===== src/rtl/alu_seq_pkg.sv =====
// Shared definitions for the sequential ALU responder: opcode values and
// the FSM state encoding used by alu_seq_unit.
package alu_seq_pkg;

    localparam logic [3:0] ALU_ADD  = 4'd0;
    localparam logic [3:0] ALU_SUB  = 4'd1;
    localparam logic [3:0] ALU_MUL  = 4'd2;
    localparam logic [3:0] ALU_DIV  = 4'd3;
    localparam logic [3:0] ALU_SHL  = 4'd4;
    localparam logic [3:0] ALU_SHR  = 4'd5;
    localparam logic [3:0] ALU_ROL  = 4'd6;
    localparam logic [3:0] ALU_ROR  = 4'd7;
    localparam logic [3:0] ALU_AND  = 4'd8;
    localparam logic [3:0] ALU_OR   = 4'd9;
    localparam logic [3:0] ALU_XOR  = 4'd10;
    localparam logic [3:0] ALU_NOR  = 4'd11;
    localparam logic [3:0] ALU_NAND = 4'd12;
    localparam logic [3:0] ALU_XNOR = 4'd13;
    localparam logic [3:0] ALU_GT   = 4'd14;
    localparam logic [3:0] ALU_EQ   = 4'd15;

    typedef enum logic [1:0] {
        IDLE = 2'd0,
        MUL  = 2'd1,
        DIV  = 2'd2,
        RESP = 2'd3
    } state_t;

endpackage


===== src/rtl/alu_seq_muldiv.sv =====
// Iterative multiply/divide engine, one bit per cycle for WIDTH cycles.
// op_i = 0: shift-add multiply (multiplier LSB first), hi:lo = a*b.
// op_i = 1: restoring divide (quotient MSB first), lo = a/b, hi = a%b.
// The divider datapath exists only when ALU_SEQ_DIV_EN is defined.
module alu_seq_muldiv #(
    parameter int WIDTH = 8
) (
    input  logic             clk,
    input  logic             rst,
    input  logic             start_i,
    input  logic             op_i,
    input  logic [WIDTH-1:0] a_i,
    input  logic [WIDTH-1:0] b_i,
    output logic             done_o,
    output logic [WIDTH-1:0] lo_o,
    output logic [WIDTH-1:0] hi_o
);

    localparam int CW = $clog2(WIDTH + 1);

    logic [CW-1:0]    cnt_q, cnt_d;
    logic             op_q, op_d;
    logic [WIDTH-1:0] opnd_q, opnd_d;
    logic [WIDTH-1:0] lo_q, lo_d;
    logic [WIDTH-1:0] hi_q, hi_d;
    logic [WIDTH:0]   mul_sum;
`ifdef ALU_SEQ_DIV_EN
    logic [WIDTH:0]   div_shift;
    logic [WIDTH:0]   div_diff;
    logic             div_fit;
`endif

    // Load operands on start, then perform one multiply/divide step per cycle.
    always_comb begin
        // NOTE: every variable gets a default first so no path leaves it unassigned (no latch).
        cnt_d   = cnt_q;
        op_d    = op_q;
        opnd_d  = opnd_q;
        lo_d    = lo_q;
        hi_d    = hi_q;
        mul_sum = {1'b0, hi_q} + (lo_q[0] ? {1'b0, opnd_q} : '0);
`ifdef ALU_SEQ_DIV_EN
        div_shift = {hi_q, lo_q[WIDTH-1]};
        div_fit   = (div_shift >= {1'b0, opnd_q});
        div_diff  = div_shift - {1'b0, opnd_q};
`endif
        if (start_i) begin
            cnt_d  = CW'(WIDTH);
            op_d   = op_i;
            opnd_d = b_i;
            lo_d   = a_i;
            hi_d   = '0;
        end else if (cnt_q != '0) begin
            cnt_d = cnt_q - CW'(1);
            if (!op_q) begin
                {hi_d, lo_d} = {mul_sum, lo_q[WIDTH-1:1]};
            end
`ifdef ALU_SEQ_DIV_EN
            else begin
                hi_d = div_fit ? div_diff[WIDTH-1:0] : div_shift[WIDTH-1:0];
                lo_d = {lo_q[WIDTH-2:0], div_fit};
            end
`endif
        end
    end

    // Engine state registers.
    always_ff @(posedge clk or posedge rst) begin
        // NOTE: sequential state uses non-blocking assignments so all registers update together.
        if (rst) begin
            cnt_q  <= '0;
            op_q   <= 1'b0;
            opnd_q <= '0;
            lo_q   <= '0;
            hi_q   <= '0;
        end else begin
            cnt_q  <= cnt_d;
            op_q   <= op_d;
            opnd_q <= opnd_d;
            lo_q   <= lo_d;
            hi_q   <= hi_d;
        end
    end

    assign done_o = (cnt_q == CW'(1));
    assign lo_o   = lo_q;
    assign hi_o   = hi_q;

endmodule


===== src/rtl/alu_seq_unit.sv =====
// Handshaked sequential ALU responder. Single-cycle ops are computed at
// accept and registered; mul/div run in alu_seq_muldiv and are returned
// from the engine registers. Define ALU_SEQ_DIV_EN to build the divider;
// otherwise opcode 3 answers immediately with err=1.
module alu_seq_unit
    import alu_seq_pkg::*;
#(
    parameter int WIDTH = 8
) (
    input  logic             clk,
    input  logic             rst,
    input  logic             req_valid,
    output logic             req_ready,
    input  logic [WIDTH-1:0] req_a,
    input  logic [WIDTH-1:0] req_b,
    input  logic [3:0]       req_sel,
    output logic             rsp_valid,
    input  logic             rsp_ready,
    output logic [WIDTH-1:0] rsp_out,
    output logic [WIDTH-1:0] rsp_hi,
    output logic             rsp_carry,
    output logic             rsp_err
);

    state_t           state_q, state_d;
    logic [WIDTH-1:0] out_q, hi_q;
    logic             carry_q, err_q, eng_sel_q;

    logic [WIDTH-1:0] res_out, res_hi;
    logic             res_carry, res_err;
    logic             eng_go, eng_op, eng_done;
    logic [WIDTH-1:0] eng_lo, eng_hi;
    logic             accept;

    assign req_ready = (state_q == IDLE);
    assign accept    = req_valid & req_ready;

    // Decode the request: single-cycle result, or hand-off to the engine.
    always_comb begin
        res_out   = '0;
        res_hi    = '0;
        res_carry = 1'b0;
        res_err   = 1'b0;
        eng_go    = 1'b0;
        eng_op    = 1'b0;
        case (req_sel)
            ALU_ADD:  {res_carry, res_out} = {1'b0, req_a} + {1'b0, req_b};
            ALU_SUB: begin
                res_out   = req_a - req_b;
                res_carry = (req_a < req_b);
            end
            ALU_MUL:  eng_go = 1'b1;
            ALU_DIV: begin
`ifdef ALU_SEQ_DIV_EN
                if (req_b == '0) begin
                    res_out = '1;
                    res_hi  = req_a;
                    res_err = 1'b1;
                end else begin
                    eng_go = 1'b1;
                    eng_op = 1'b1;
                end
`else
                res_err = 1'b1;
`endif
            end
            ALU_SHL:  res_out = {req_a[WIDTH-2:0], 1'b0};
            ALU_SHR:  res_out = {1'b0, req_a[WIDTH-1:1]};
            ALU_ROL:  res_out = {req_a[WIDTH-2:0], req_a[WIDTH-1]};
            ALU_ROR:  res_out = {req_a[0], req_a[WIDTH-1:1]};
            ALU_AND:  res_out = req_a & req_b;
            ALU_OR:   res_out = req_a | req_b;
            ALU_XOR:  res_out = req_a ^ req_b;
            ALU_NOR:  res_out = ~(req_a | req_b);
            ALU_NAND: res_out = ~(req_a & req_b);
            ALU_XNOR: res_out = ~(req_a ^ req_b);
            ALU_GT:   res_out = WIDTH'(req_a > req_b);
            ALU_EQ:   res_out = WIDTH'(req_a == req_b);
            default:  ;
        endcase
    end

    // Next-state logic for the request/compute/response sequence.
    always_comb begin
        state_d = state_q;
        case (state_q)
            IDLE:     if (accept) state_d = eng_go ? (eng_op ? DIV : MUL) : RESP;
            MUL, DIV: if (eng_done) state_d = RESP;
            RESP:     if (rsp_ready) state_d = IDLE;
            default:  state_d = IDLE;
        endcase
    end

    // State register plus response registers captured at accept.
    always_ff @(posedge clk or posedge rst) begin
        if (rst) begin
            state_q   <= IDLE;
            out_q     <= '0;
            hi_q      <= '0;
            carry_q   <= 1'b0;
            err_q     <= 1'b0;
            eng_sel_q <= 1'b0;
        end else begin
            state_q <= state_d;
            if (accept) begin
                out_q     <= res_out;
                hi_q      <= res_hi;
                carry_q   <= res_carry;
                err_q     <= res_err;
                eng_sel_q <= eng_go;
            end
        end
    end

    alu_seq_muldiv #(.WIDTH(WIDTH)) u_muldiv (
        .clk     (clk),
        .rst     (rst),
        .start_i (accept & eng_go),
        .op_i    (eng_op),
        .a_i     (req_a),
        .b_i     (req_b),
        .done_o  (eng_done),
        .lo_o    (eng_lo),
        .hi_o    (eng_hi)
    );

    // Engine results are held in its registers once the count expires.
    assign rsp_valid = (state_q == RESP);
    assign rsp_out   = eng_sel_q ? eng_lo : out_q;
    assign rsp_hi    = eng_sel_q ? eng_hi : hi_q;
    assign rsp_carry = carry_q;
    assign rsp_err   = err_q;

endmodule


===== config.mk =====
export PLATFORM = ihp-sg13g2
export DESIGN_NAME = alu_seq_unit
export DESIGN_NICKNAME = d
export VERILOG_FILES = /design/src/rtl/alu_seq_pkg.sv /design/src/rtl/alu_seq_muldiv.sv /design/src/rtl/alu_seq_unit.sv
export SDC_FILE = /design/constraint.sdc
export NUM_CORES = 1
export LEC_CHECK = 0
export BUFFER_PORTS_ARGS = -buffer_cell sg13g2_buf_2
export CAP_MARGIN = 20
export CELL_PAD_IN_SITES_DETAIL_PLACEMENT = 0
export CELL_PAD_IN_SITES_GLOBAL_PLACEMENT = 1
export CORE_MARGIN = 20
export CORE_UTILIZATION = 42
export CTS_CLUSTER_SIZE = 7
export DETAILED_ROUTE_END_ITERATION = 10
export PLACE_DENSITY_LB_ADDON = 0.3
export SYNTH_ARGS = -nofsm -noshare
export SYNTH_HDL_FRONTEND = slang
export SYNTH_SLANG_ARGS = --single-unit

===== constraint.sdc =====
create_clock -name clk -period 1.3 [get_ports clk]
set_clock_uncertainty 0.05 [all_clocks]
set_input_delay 0.13 -clock clk [delete_from_list [all_inputs] [get_ports clk]]
set_output_delay 0.13 -clock clk [all_outputs]
set_load 0.03 [all_outputs]

==> qor.yml, run 1 <==
power:
  p_per_area_nw_per_um2: 638
  p_comb_share_pct: 44.0
  p_clk_share_pct: 10.1
  p_sw_share_pct: 34.3
  p_seq_share_pct: 45.9
  ir_drop_uv: 13200
  leakage_nw: 529
  p_int_w: 0.00374
  power.switching_w: 0.00195
logic_synthesis:
  muxShareOfSynthArea_pct: 3.22
  synth_area_leader_cell: "dfrbpq_1"
  syn_inst: 596
  synth_simple_gate_area_share_pct: 32.3
  syn-num-nets: 620
  yosysSeqAreaShare_pct: 27.5
  synth-xor-area-share_pct: 6.55
  ys_warn_count: 1
  synth_compound_area_share_pct: 22.1
  synth-seq-cells: 41
  synthDistinctLibCells: 33
  syn_area_um2: 7320
  synth_ff_type: "dfrbpq_1"
  avgSynthCellArea_um2: 12.3
  yosys-top-cells-area: "dfrbpq_1, o21ai_1, nand2_1"
  synth_top_area_share_pct: 27.5
  synth_comb_area_leader: "simple AND/OR/NAND/NOR gates"
timing:
  min_period_ns: 1.33
  post-route-period-util_pct: 102
  drv_fanout: 0
  worst_pin_slew_ns: 0.242
  report.final.slew_viol_count: 0
  finalSetupViolCount: 2
  max-slew-margin-rel_pct: 90.3
  finalHoldWorstSlack_ns: 0.0635
  fmax_mhz: 751
  rsz0062_at_grt: "true"
  setup_ws_ns: -0.0321
  hold_violations: 0
cts:
  cts_buffer_depth: 2
  cts.sinks: 41
  htree_num_levels: 3
  clockRootBuffer: "buf_4"
  cts_buffers: 9
  tritoncts: "built"
  insertion_delay_ns: 0.23
  clkTransAtPathRegs_ns: 0.05
job:
  drv_cap: 0
worst_setup_path:
  start_kind: "flop"
  crit_fanout: 4
  critical_path_class: "flop to flop"
  arrival_ns: 1.36
  endpoint_kind: "flop"
  required_ns: 1.33
detailed_routing:
  wl_metal4_um: 982
  wl_metal3_um: 8070
  wl_metal2_um: 9470
  firstDrtPassIters: 4
  drc: 0
  vias: 4856
  avgViaCountPerCell: 6.21
  drt-initial-drc-count: 310
  ant_nets: 0
  wire_per_inst_um: 23.7
  totalWireLength_um: 18500
global_route:
  grt_max_degree: 9
  use_metal3_pct: 13.2
  grt_use_total_pct: 8.64
  top_usage_layer: "Metal2"
  grt_use_metal2_pct: 22.0
  first_global_vias: 4781
  overflow: 0
  antenna_found_initial: 0
  grtUsagemetal4_pct: 0.358
  grt_pass1_wl_um: 29500
layout:
  drive_above_1_share_pct: 13.9
  multi_input_area_um2: 4750
  instances_no_fill: 782
  nFillCells: 1047
  seq_area_um2: 2010
  nets: 801
  syn_to_final_growth_pct: 22.0
  diodes: 0
placed_design:
  dp_hpwl_um: 15300
  place_inst: 760
  gp_routability_congestion: 0.489
  io_buffers: 43
run_status:
  outcome: "complete, but fails checks"
  violations: "setup timing"
die:
  ioPinCount: 44
  dieHeight_um: 172
  fp-row-count: 34
  fp.dieW_um: 172
  nWellTaps: 0
  start_util_pct: 43.3
  dieArea_um2: 29600
  coreArea_um2: 16900
min_path:
  holdCritPathClass: "primary input to flop"
-- logic make-up (layout without fill, tap and decap cells) --
group,count (synthesis),in the layout
buf+inv,80,266
simple gates,268,268
xor+xnor,33,33
mux,13,13
flops,41,41
compound gates,161,161
-- power groups by stage --
| stage | sequential (W) | combinational (W) | clock (W) |
|---|---|---|---|
| after global routing | 0.00266 | 0.00279 | 0.000641 |
| after floorplan | 0.00259 | 0.00166 | 0 |
| final | 0.00261 | 0.00251 | 0.000576 |
| after CTS | 0.00261 | 0.00246 | 0.000593 |
| after global placement | 0.00262 | 0.00240 | 0 |
| after detailed placement | 0.00263 | 0.00245 | 0 |
-- cell usage after synthesis (7+ instances only) --
| cell type | number |
|---|---|
| o21ai_1 | 69 |
| mux2_1 | 13 |
| a221oi_1 | 14 |
| xnor2_1 | 19 |
| buf_1 | 32 |
| nor2b_1 | 12 |
| nor4_1 | 10 |
| a21oi_1 | 45 |
| a22oi_1 | 20 |
| and2_1 | 28 |
| or2_1 | 7 |
| buf_2 | 12 |
| nand3_1 | 22 |
| a21o_1 | 13 |
| xor2_1 | 14 |
| inv_1 | 30 |
| nor3_1 | 24 |
| nor2_1 | 51 |
| nand2_1 | 75 |
| dfrbpq_1 | 41 |
-- path summary, 6_finish.rpt --
check                                   start                  to  slack, ns  cells after the start
min in group asynchronous                 rst    u_muldiv.lo_o[2]       0.13                      2
max in group asynchronous                 rst   u_muldiv.cnt_q[3]       0.68                      4
min                                 rsp_ready          state_q[0]       0.06                      4
min reg2reg                u_muldiv.opnd_q[7]  u_muldiv.opnd_q[7]       0.25                      2
max reg2reg                  u_muldiv.hi_o[1]    u_muldiv.hi_o[5]      -0.03                      8
max                          u_muldiv.hi_o[1]    u_muldiv.hi_o[5]      -0.03                      8
-- worst max-delay path, stage by stage, from the launching register on --
cell and delay [ns]:
dfrbpq_2 0.19, or2_1 0.12, a221oi_1 0.19, nor4_2 0.10, buf_1 0.09, a21oi_2 0.11
o21ai_1 0.08, mux2_1 0.12, a221oi_1 0.14
-- placed cells by master, fill, tap and decap left out, drive strengths merged --
| master | instances |
|---|---|
| buf | 229 |
| nand2 | 76 |
| o21ai | 69 |
| nor2 | 52 |
| a21oi | 45 |
| dfrbpq | 41 |
| inv | 37 |
| and2 | 28 |
| nor3 | 25 |
| nand3 | 22 |
| a22oi | 20 |
| xnor2 | 19 |
| xor2 | 14 |
| a221oi | 14 |
| a21o | 13 |
| mux2 | 13 |
| nor2b | 12 |
| nor4 | 12 |
| or2 | 7 |
| or3 | 6 |
| nand4 | 6 |
| nand2b | 6 |
| nand3b | 4 |
| and4 | 4 |
| or4 | 4 |
| and3 | 4 |
-- sequential cells by signal, indices dropped and copies added (netlist names) --
| signal | flops |
|---|---|
| u_muldiv.cnt_q | 4 |
| u_muldiv.hi_o | 8 |
| eng_sel_q | 1 |
| u_muldiv.lo_o | 8 |
| rsp_err | 1 |
| state_q | 2 |
| u_muldiv.opnd_q | 8 |
| rsp_carry | 1 |
| out_q | 8 |
-- timing repair --
action                                 in CTS  in global routing
gates resized for setup                     1                 11
setup endpoints to repair                   3                  9
endpoints found under the hold margin       0                  0
hold buffers                                0                  0
pin swaps                                   6                  9
setup buffers                               1                  5
-- layout make-up --
type / count / area share [%]
clock inverters: 7 / 0.427
multi-input cells: 475 / 53.2
inverters: 30 / 1.83
clock buffers: 9 / 1.46
repair buffers: 220 / 20.5
flip-flops and latches: 41 / 22.6
-- routing by layer --
| layer | vias up | part of all wire, % |
|---|---|---|
| Metal1 | 2468 | - |
| Metal2 | 2215 | 51 |
| Metal3 | 171 | 44 |
| Metal4 | 2 | 5.3 |
| Metal5 | - | 0 |
-- stage by stage --
stage | setup slack [ns] | setup TNS, ns | power (W) | utilization, % | cell area (um2)
global route | -0.0775 | -0.215 | 0.00609 | 52.8 | 8930
floorplan | 0.000426 | 0 | 0.00425 | - | 7320
global placement | -0.0979 | -0.231 | 0.00502 | 51.2 | 8660
CTS | -0.0240 | -0.0240 | 0.00567 | 52.3 | 8840
detailed placement | -0.101 | -0.404 | 0.00508 | 51.2 | 8660
finish | -0.0321 | -0.0332 | 0.00570 | 52.8 | 8930
No activity file was read; power rests on OpenSTA's default activity.
==> run 2: changes to the inputs <==
Settings changed: CORE_ASPECT_RATIO set to 0.6.
==> qor.yml, run 2 (synthesis gave the netlist of run 1 again) <==
run_status:
  outcome: "complete, but fails checks"
  violations: "setup timing"
timing:
  post-route-period-util_pct: 109  # +6.8 points
  hold_violations: 0  # unchanged
  min_period_ns: 1.42  # +0.0888 ns
  worst_pin_slew_ns: 0.268  # +0.0256 ns
  setup_ws_ns: -0.121  # -0.0888 ns
  fmax_mhz: 704  # -6.3%
  report.final.slew_viol_count: 0  # unchanged
  max-slew-margin-rel_pct: 89.3  # -1.0 points
  drv_fanout: 0  # unchanged
  fin_setup_tns_ns: -0.313  # -0.280 ns
  finalSetupViolCount: 5  # +3
  rsz0062_at_grt: "true"
detailed_routing:
  ant_nets: 0  # unchanged
  wire_per_inst_um: 26.7  # +13%
  firstDrtPassIters: 5  # +1
  vias: 4927  # +1.5%
  totalWireLength_um: 21200  # +15%
  drc: 0  # unchanged
  drt-initial-drc-count: 360  # +16%
  avgViaCountPerCell: 6.18  # -0.45%
worst_setup_path:
  critical_path_class: "flop to flop"
  required_ns: 1.30  # -0.03 ns
  endpoint_kind: "flop"
  crit_fanout: 4  # unchanged
  start_kind: "flop"
  arrival_ns: 1.42  # +0.06 ns
global_route:
  first_global_vias: 5017  # +4.9%
  antenna_found_initial: 0  # unchanged
  overflow: 0  # unchanged
  grt_use_total_pct: 9.50  # +0.86 points
  grt_max_degree: 9  # unchanged
  grt_pass1_wl_um: 32800  # +11%
die:
  dieHeight_um: 142  # -17%
  fp-row-count: 26  # -24%
  coreArea_um2: 16700  # -1.2%
  fp.dieW_um: 210  # +22%
  ioPinCount: 44  # unchanged
  dieArea_um2: 29900  # +1.2%
  start_util_pct: 43.8  # +0.53 points
  nWellTaps: 0  # unchanged
power:
  p_per_area_nw_per_um2: 677  # +6.1%
  leakage_nw: 504  # -4.7%
  ir_drop_uv: 13500  # +2.1%
cts:
  tritoncts: "built"
  cts_buffer_depth: 2  # unchanged
  clkTransAtPathRegs_ns: 0.03  # -0.02 ns
  htree_num_levels: 3  # unchanged
  cts.sinks: 41  # unchanged
  cts_buffers: 9  # unchanged
  ctsHoldBuffers: 0  # unchanged
  clockRootBuffer: "buf_8"
  insertion_delay_ns: 0.17  # -0.06 ns
layout:
  syn_to_final_growth_pct: 26.4
  mostFrequentLayoutCells: "buf_1, nand2_1, o21ai_1"
  layout_commonest_cell: "buf_1"
  instances_no_fill: 797  # +1.9%
  diodes: 0  # unchanged
  nets: 816  # +1.9%
  drive_above_1_share_pct: 14.6  # +0.62 points
job:
  drv_cap: 0  # unchanged
placed_design:
  dp_hpwl_um: 17500  # +15%
  gp_routability_congestion: 0.559  # +14%
  place_inst: 768  # +1.1%
  io_buffers: 43  # unchanged
min_path:
  holdCritPathClass: "primary input to flop"
==> run 2: changes by cell type in the layout (fill, tap and decap cells not counted), moves of 4 or more <==
cell / change
buf_1: +14
buf_4: -10
buf_8: +14
buf_2: -4
==> run 2: report_power, final <==
part,switching (W),internal (W)
Clock,0.000364,0.000525
Sequential,0.000223,0.00241
Combinational,0.00159,0.00114
Total,0.00218,0.00407
==> run 2: through the flow <==
| step | util (%) | total power [W] | hold WS [ns] | instance area, um2 | setup WS (ns) |
|---|---|---|---|---|---|
| floorplan | - | 0.00425 | 0.212 | 7320 | 0.000426 |
| global placement | 52.3 | 0.00509 | 0.239 | 8740 | -0.0903 |
| detailed placement | 52.3 | 0.00521 | 0.241 | 8740 | -0.132 |
| finish | 55.4 | 0.00626 | 0.165 | 9250 | -0.121 |
| CTS | 53.9 | 0.00613 | 0.147 | 9000 | -0.0538 |
| global route | 55.4 | 0.00656 | 0.159 | 9250 | -0.168 |
==> run 2: routing by layer <==
layer / GRT usage, % / wire, um
Metal4: 0.0613 / 624
Metal2: 20.3 / 9660
Metal5: 0 / 58
Metal3: 17.8 / 10900
==> run 2: worst max-delay path, stage by stage, from the launching register on <==
cell	delay [ns]
dfrbpq_2	0.19
or2_1	0.12
a221oi_1	0.24
nor4_2	0.13
or3_1	0.17
buf_1	0.08
and4_1	0.09
or3_1	0.15
a22oi_1	0.07
==> run 2: layout make-up <==
class,instances,area (um2)
clock buffer,9,212
inverter,30,163
fill,1016,7450
multi-input combinational,475,4770
clock inverter,7,38.1
sequential,41,2020
timing repair buffer,235,2050
==> run 2: final timing paths <==
kind | to | depth (start not counted) | start | slack, ns
setup / recovery | u_muldiv.hi_o[6] | 8 | u_muldiv.opnd_q[1] | -0.12
hold / removal | state_q[0] | 4 | rsp_ready | 0.17
setup reg to reg | u_muldiv.hi_o[6] | 8 | u_muldiv.opnd_q[1] | -0.12
hold reg to reg | out_q[1] | 2 | out_q[1] | 0.25
max in group asynchronous | u_muldiv.hi_o[7] | 3 | rst | 0.64
min in group asynchronous | u_muldiv.opnd_q[1] | 2 | rst | 0.25
==> run 2: repair_timing <==
item	CTS	global route
resized for setup	4	23
endpoints found under the hold margin	0	0
setup buffers	1	12
pin swaps	7	24
setup endpoints to repair	13	20
==> run 3: changes to the inputs <==
Settings changed: MAX_ROUTING_LAYER set to Metal4.
==> qor.yml, run 3 (synthesis gave the netlist of run 1 again) <==
run_status:
  outcome: "complete, but fails checks"
  violations: "setup timing"
worst_setup_path:
  crit_top_cell: "or3_1"
  crit_chain: "or2_1, a221oi_1, nor4_2, or3_1, buf_1, and4_1, or3_1, a22oi_1"
  reg2reg_depth: 8  # unchanged
  required_ns: 1.30  # about the same
  r2r_slack_ns: -0.09  # +0.03 ns
  r2r_end: "u_muldiv.hi_o[6]"
  crit_fanout: 4  # unchanged
  arrival_ns: 1.39  # -0.03 ns
  timing.rr.start: "u_muldiv.opnd_q[1]"
  start_kind: "flop"
  cp_slowest_cell: "a221oi_1"
  endpoint_kind: "flop"
  max_stage_delay_ns: 0.23  # about the same
  path_buf_inv: 1  # unchanged
  cp_top_family: "simple AND/OR/NAND/NOR gates"
  critical_path_class: "flop to flop"
cts:
  cts_buffers: 9  # unchanged
  cts_buffer_depth: 2  # unchanged
  clkTransAtPathRegs_ns: 0.03  # about the same
  cts.sinks: 41  # unchanged
  clockRootBuffer: "buf_8"
  tritoncts: "built"
  ctsHoldBuffers: 0  # unchanged
  insertion_delay_ns: 0.18  # about the same
  htree_num_levels: 3  # unchanged
detailed_routing:
  drc: 0  # unchanged
  drt-initial-drc-count: 377  # +4.7%
  firstDrtPassIters: 4  # -1
  vias: 4906  # -0.43%
  wire_per_inst_um: 26.6  # about the same
  ant_nets: 0  # unchanged
  totalWireLength_um: 21200  # about the same
  avgViaCountPerCell: 6.16  # -0.43%
placed_design:
  dp_hpwl_um: 17500  # unchanged
  io_buffers: 43  # unchanged
  gp_routability_congestion: 0.696  # +25%
power:
  p_sw_share_pct: 34.9  # about the same
  ir_drop_uv: 13600  # +0.86%
  leakage_nw: 504  # about the same
  p_seq_share_pct: 42.1  # about the same
  power.switching_w: 0.00218  # +0.10%
  p_comb_share_pct: 43.6  # about the same
  p_per_area_nw_per_um2: 677  # about the same
  p_clk_share_pct: 14.2  # about the same
  p_int_w: 0.00407  # about the same
timing:
  report.final.slew_viol_count: 0  # unchanged
  fmax_mhz: 719  # +2.1%
  worst_pin_slew_ns: 0.268  # +0.000116 ns
  rsz0062_at_grt: "true"
  finalSetupViolCount: 5  # unchanged
  max-slew-margin-rel_pct: 89.3  # about the same
  post-route-period-util_pct: 107  # -2.3 points
  setup_ws_ns: -0.0914  # +0.0296 ns
  drv_fanout: 0  # unchanged
  hold_violations: 0  # unchanged
  fin_setup_tns_ns: -0.198  # +0.115 ns
  min_period_ns: 1.39  # -0.0296 ns
min_path:
  hold_depth: 4  # unchanged
  holdCritPathClass: "primary input to flop"
  min_delay_worst_endpoint: "state_q[0]"
  min_from: "rsp_ready"
die:
  start_util_pct: 43.8  # unchanged
  dieHeight_um: 142  # unchanged
  ioPinCount: 44  # unchanged
  dieArea_um2: 29900  # unchanged
  fp-row-count: 26  # unchanged
  nWellTaps: 0  # unchanged
  fp.dieW_um: 210  # unchanged
  coreArea_um2: 16700  # unchanged
layout:
  mostFrequentLayoutCells: "buf_1, nand2_1, o21ai_1"
  syn_to_final_growth_pct: 26.4  # about the same
  multi_input_area_um2: 4770  # unchanged
  nets: 816  # unchanged
  drive_above_1_share_pct: 14.4  # -0.13 points
  diodes: 0  # unchanged
  nFillCells: 1015  # -0.098%
  layout_commonest_cell: "buf_1"
  seq_area_um2: 2020  # unchanged
  fin_util_pct: 55.4  # about the same
global_route:
  grt_pass1_wl_um: 32900  # +0.26%
  first_global_vias: 5051  # +0.68%
  grt_use_total_pct: 13.3  # +3.8 points
  grt_max_degree: 9  # unchanged
  antenna_found_initial: 0  # unchanged
  overflow: 0  # unchanged
job:
  drv_cap: 0  # unchanged
run 3: stage by stage:
stage	cell area, um2	hold WS, ns	worst slack (ns)	instances	power (W)
6_report	9250	0.164	-0.0914	797	0.00626
5_1_grt	9250	0.159	-0.168	797	0.00656
4_1_cts	9000	0.147	-0.0538	785	0.00613
3_5_place_dp	8740	0.241	-0.132	768	0.00521
3_3_place_gp	8740	0.239	-0.0903	768	0.00509
2_1_floorplan	7320	0.212	0.000426	596	0.00425
run 3: power groups by stage:
| stage | clock network [W] | registers (W) | logic, W |
|---|---|---|---|
| final | 0.000890 | 0.00264 | 0.00273 |
| after global routing | 0.000941 | 0.00266 | 0.00295 |
| after CTS | 0.000898 | 0.00263 | 0.00260 |
| after detailed placement | 0 | 0.00263 | 0.00257 |
| after global placement | 0 | 0.00262 | 0.00247 |
| after floorplan | 0 | 0.00259 | 0.00166 |
run 3: cell type report:
| type | count | share of cell area (%) |
|---|---|---|
| multi-input combinational | 475 | 51.6 |
| clock inverter | 7 | 0.412 |
| sequential | 41 | 21.8 |
| timing repair buffer | 235 | 22.1 |
| inverter | 30 | 1.77 |
| clock buffer | 9 | 2.30 |
run 3: worst min-delay path, delay by kind of cell:
kind / cells / cell delay, ns
AO/OA/AOI/OAI: 1 / 0.06
AND/OR/NAND/NOR: 1 / 0.08
buffers and inverters: 2 / 0.08
run 3: worst max-delay path by stage:
stage | start | end | depth (start not counted)
after global placement | req_b[5] | out_q[7] | 9
after floorplan | req_b[4] | rsp_carry | 8
final | u_muldiv.opnd_q[1] | u_muldiv.hi_o[6] | 8
after detailed placement | req_b[5] | out_q[0] | 8
after global routing | u_muldiv.opnd_q[1] | u_muldiv.hi_o[6] | 8
after CTS | u_muldiv.hi_o[1] | u_muldiv.hi_o[5] | 7
run 3: routing by layer:
layer / GRT usage [%] / up-vias / wire, um
Metal1: - / 2492 / -
Metal2: 20.4 / 2280 / 9590
Metal3: 17.8 / 134 / 11000
Metal4: 0.0613 / 0 / 666
Metal5: - / - / 0
run 3: what timing repair did:
action	in CTS	in global routing
setup endpoints to repair	13	20
resized for setup	4	22
pin swaps	7	24
setup buffers	1	12
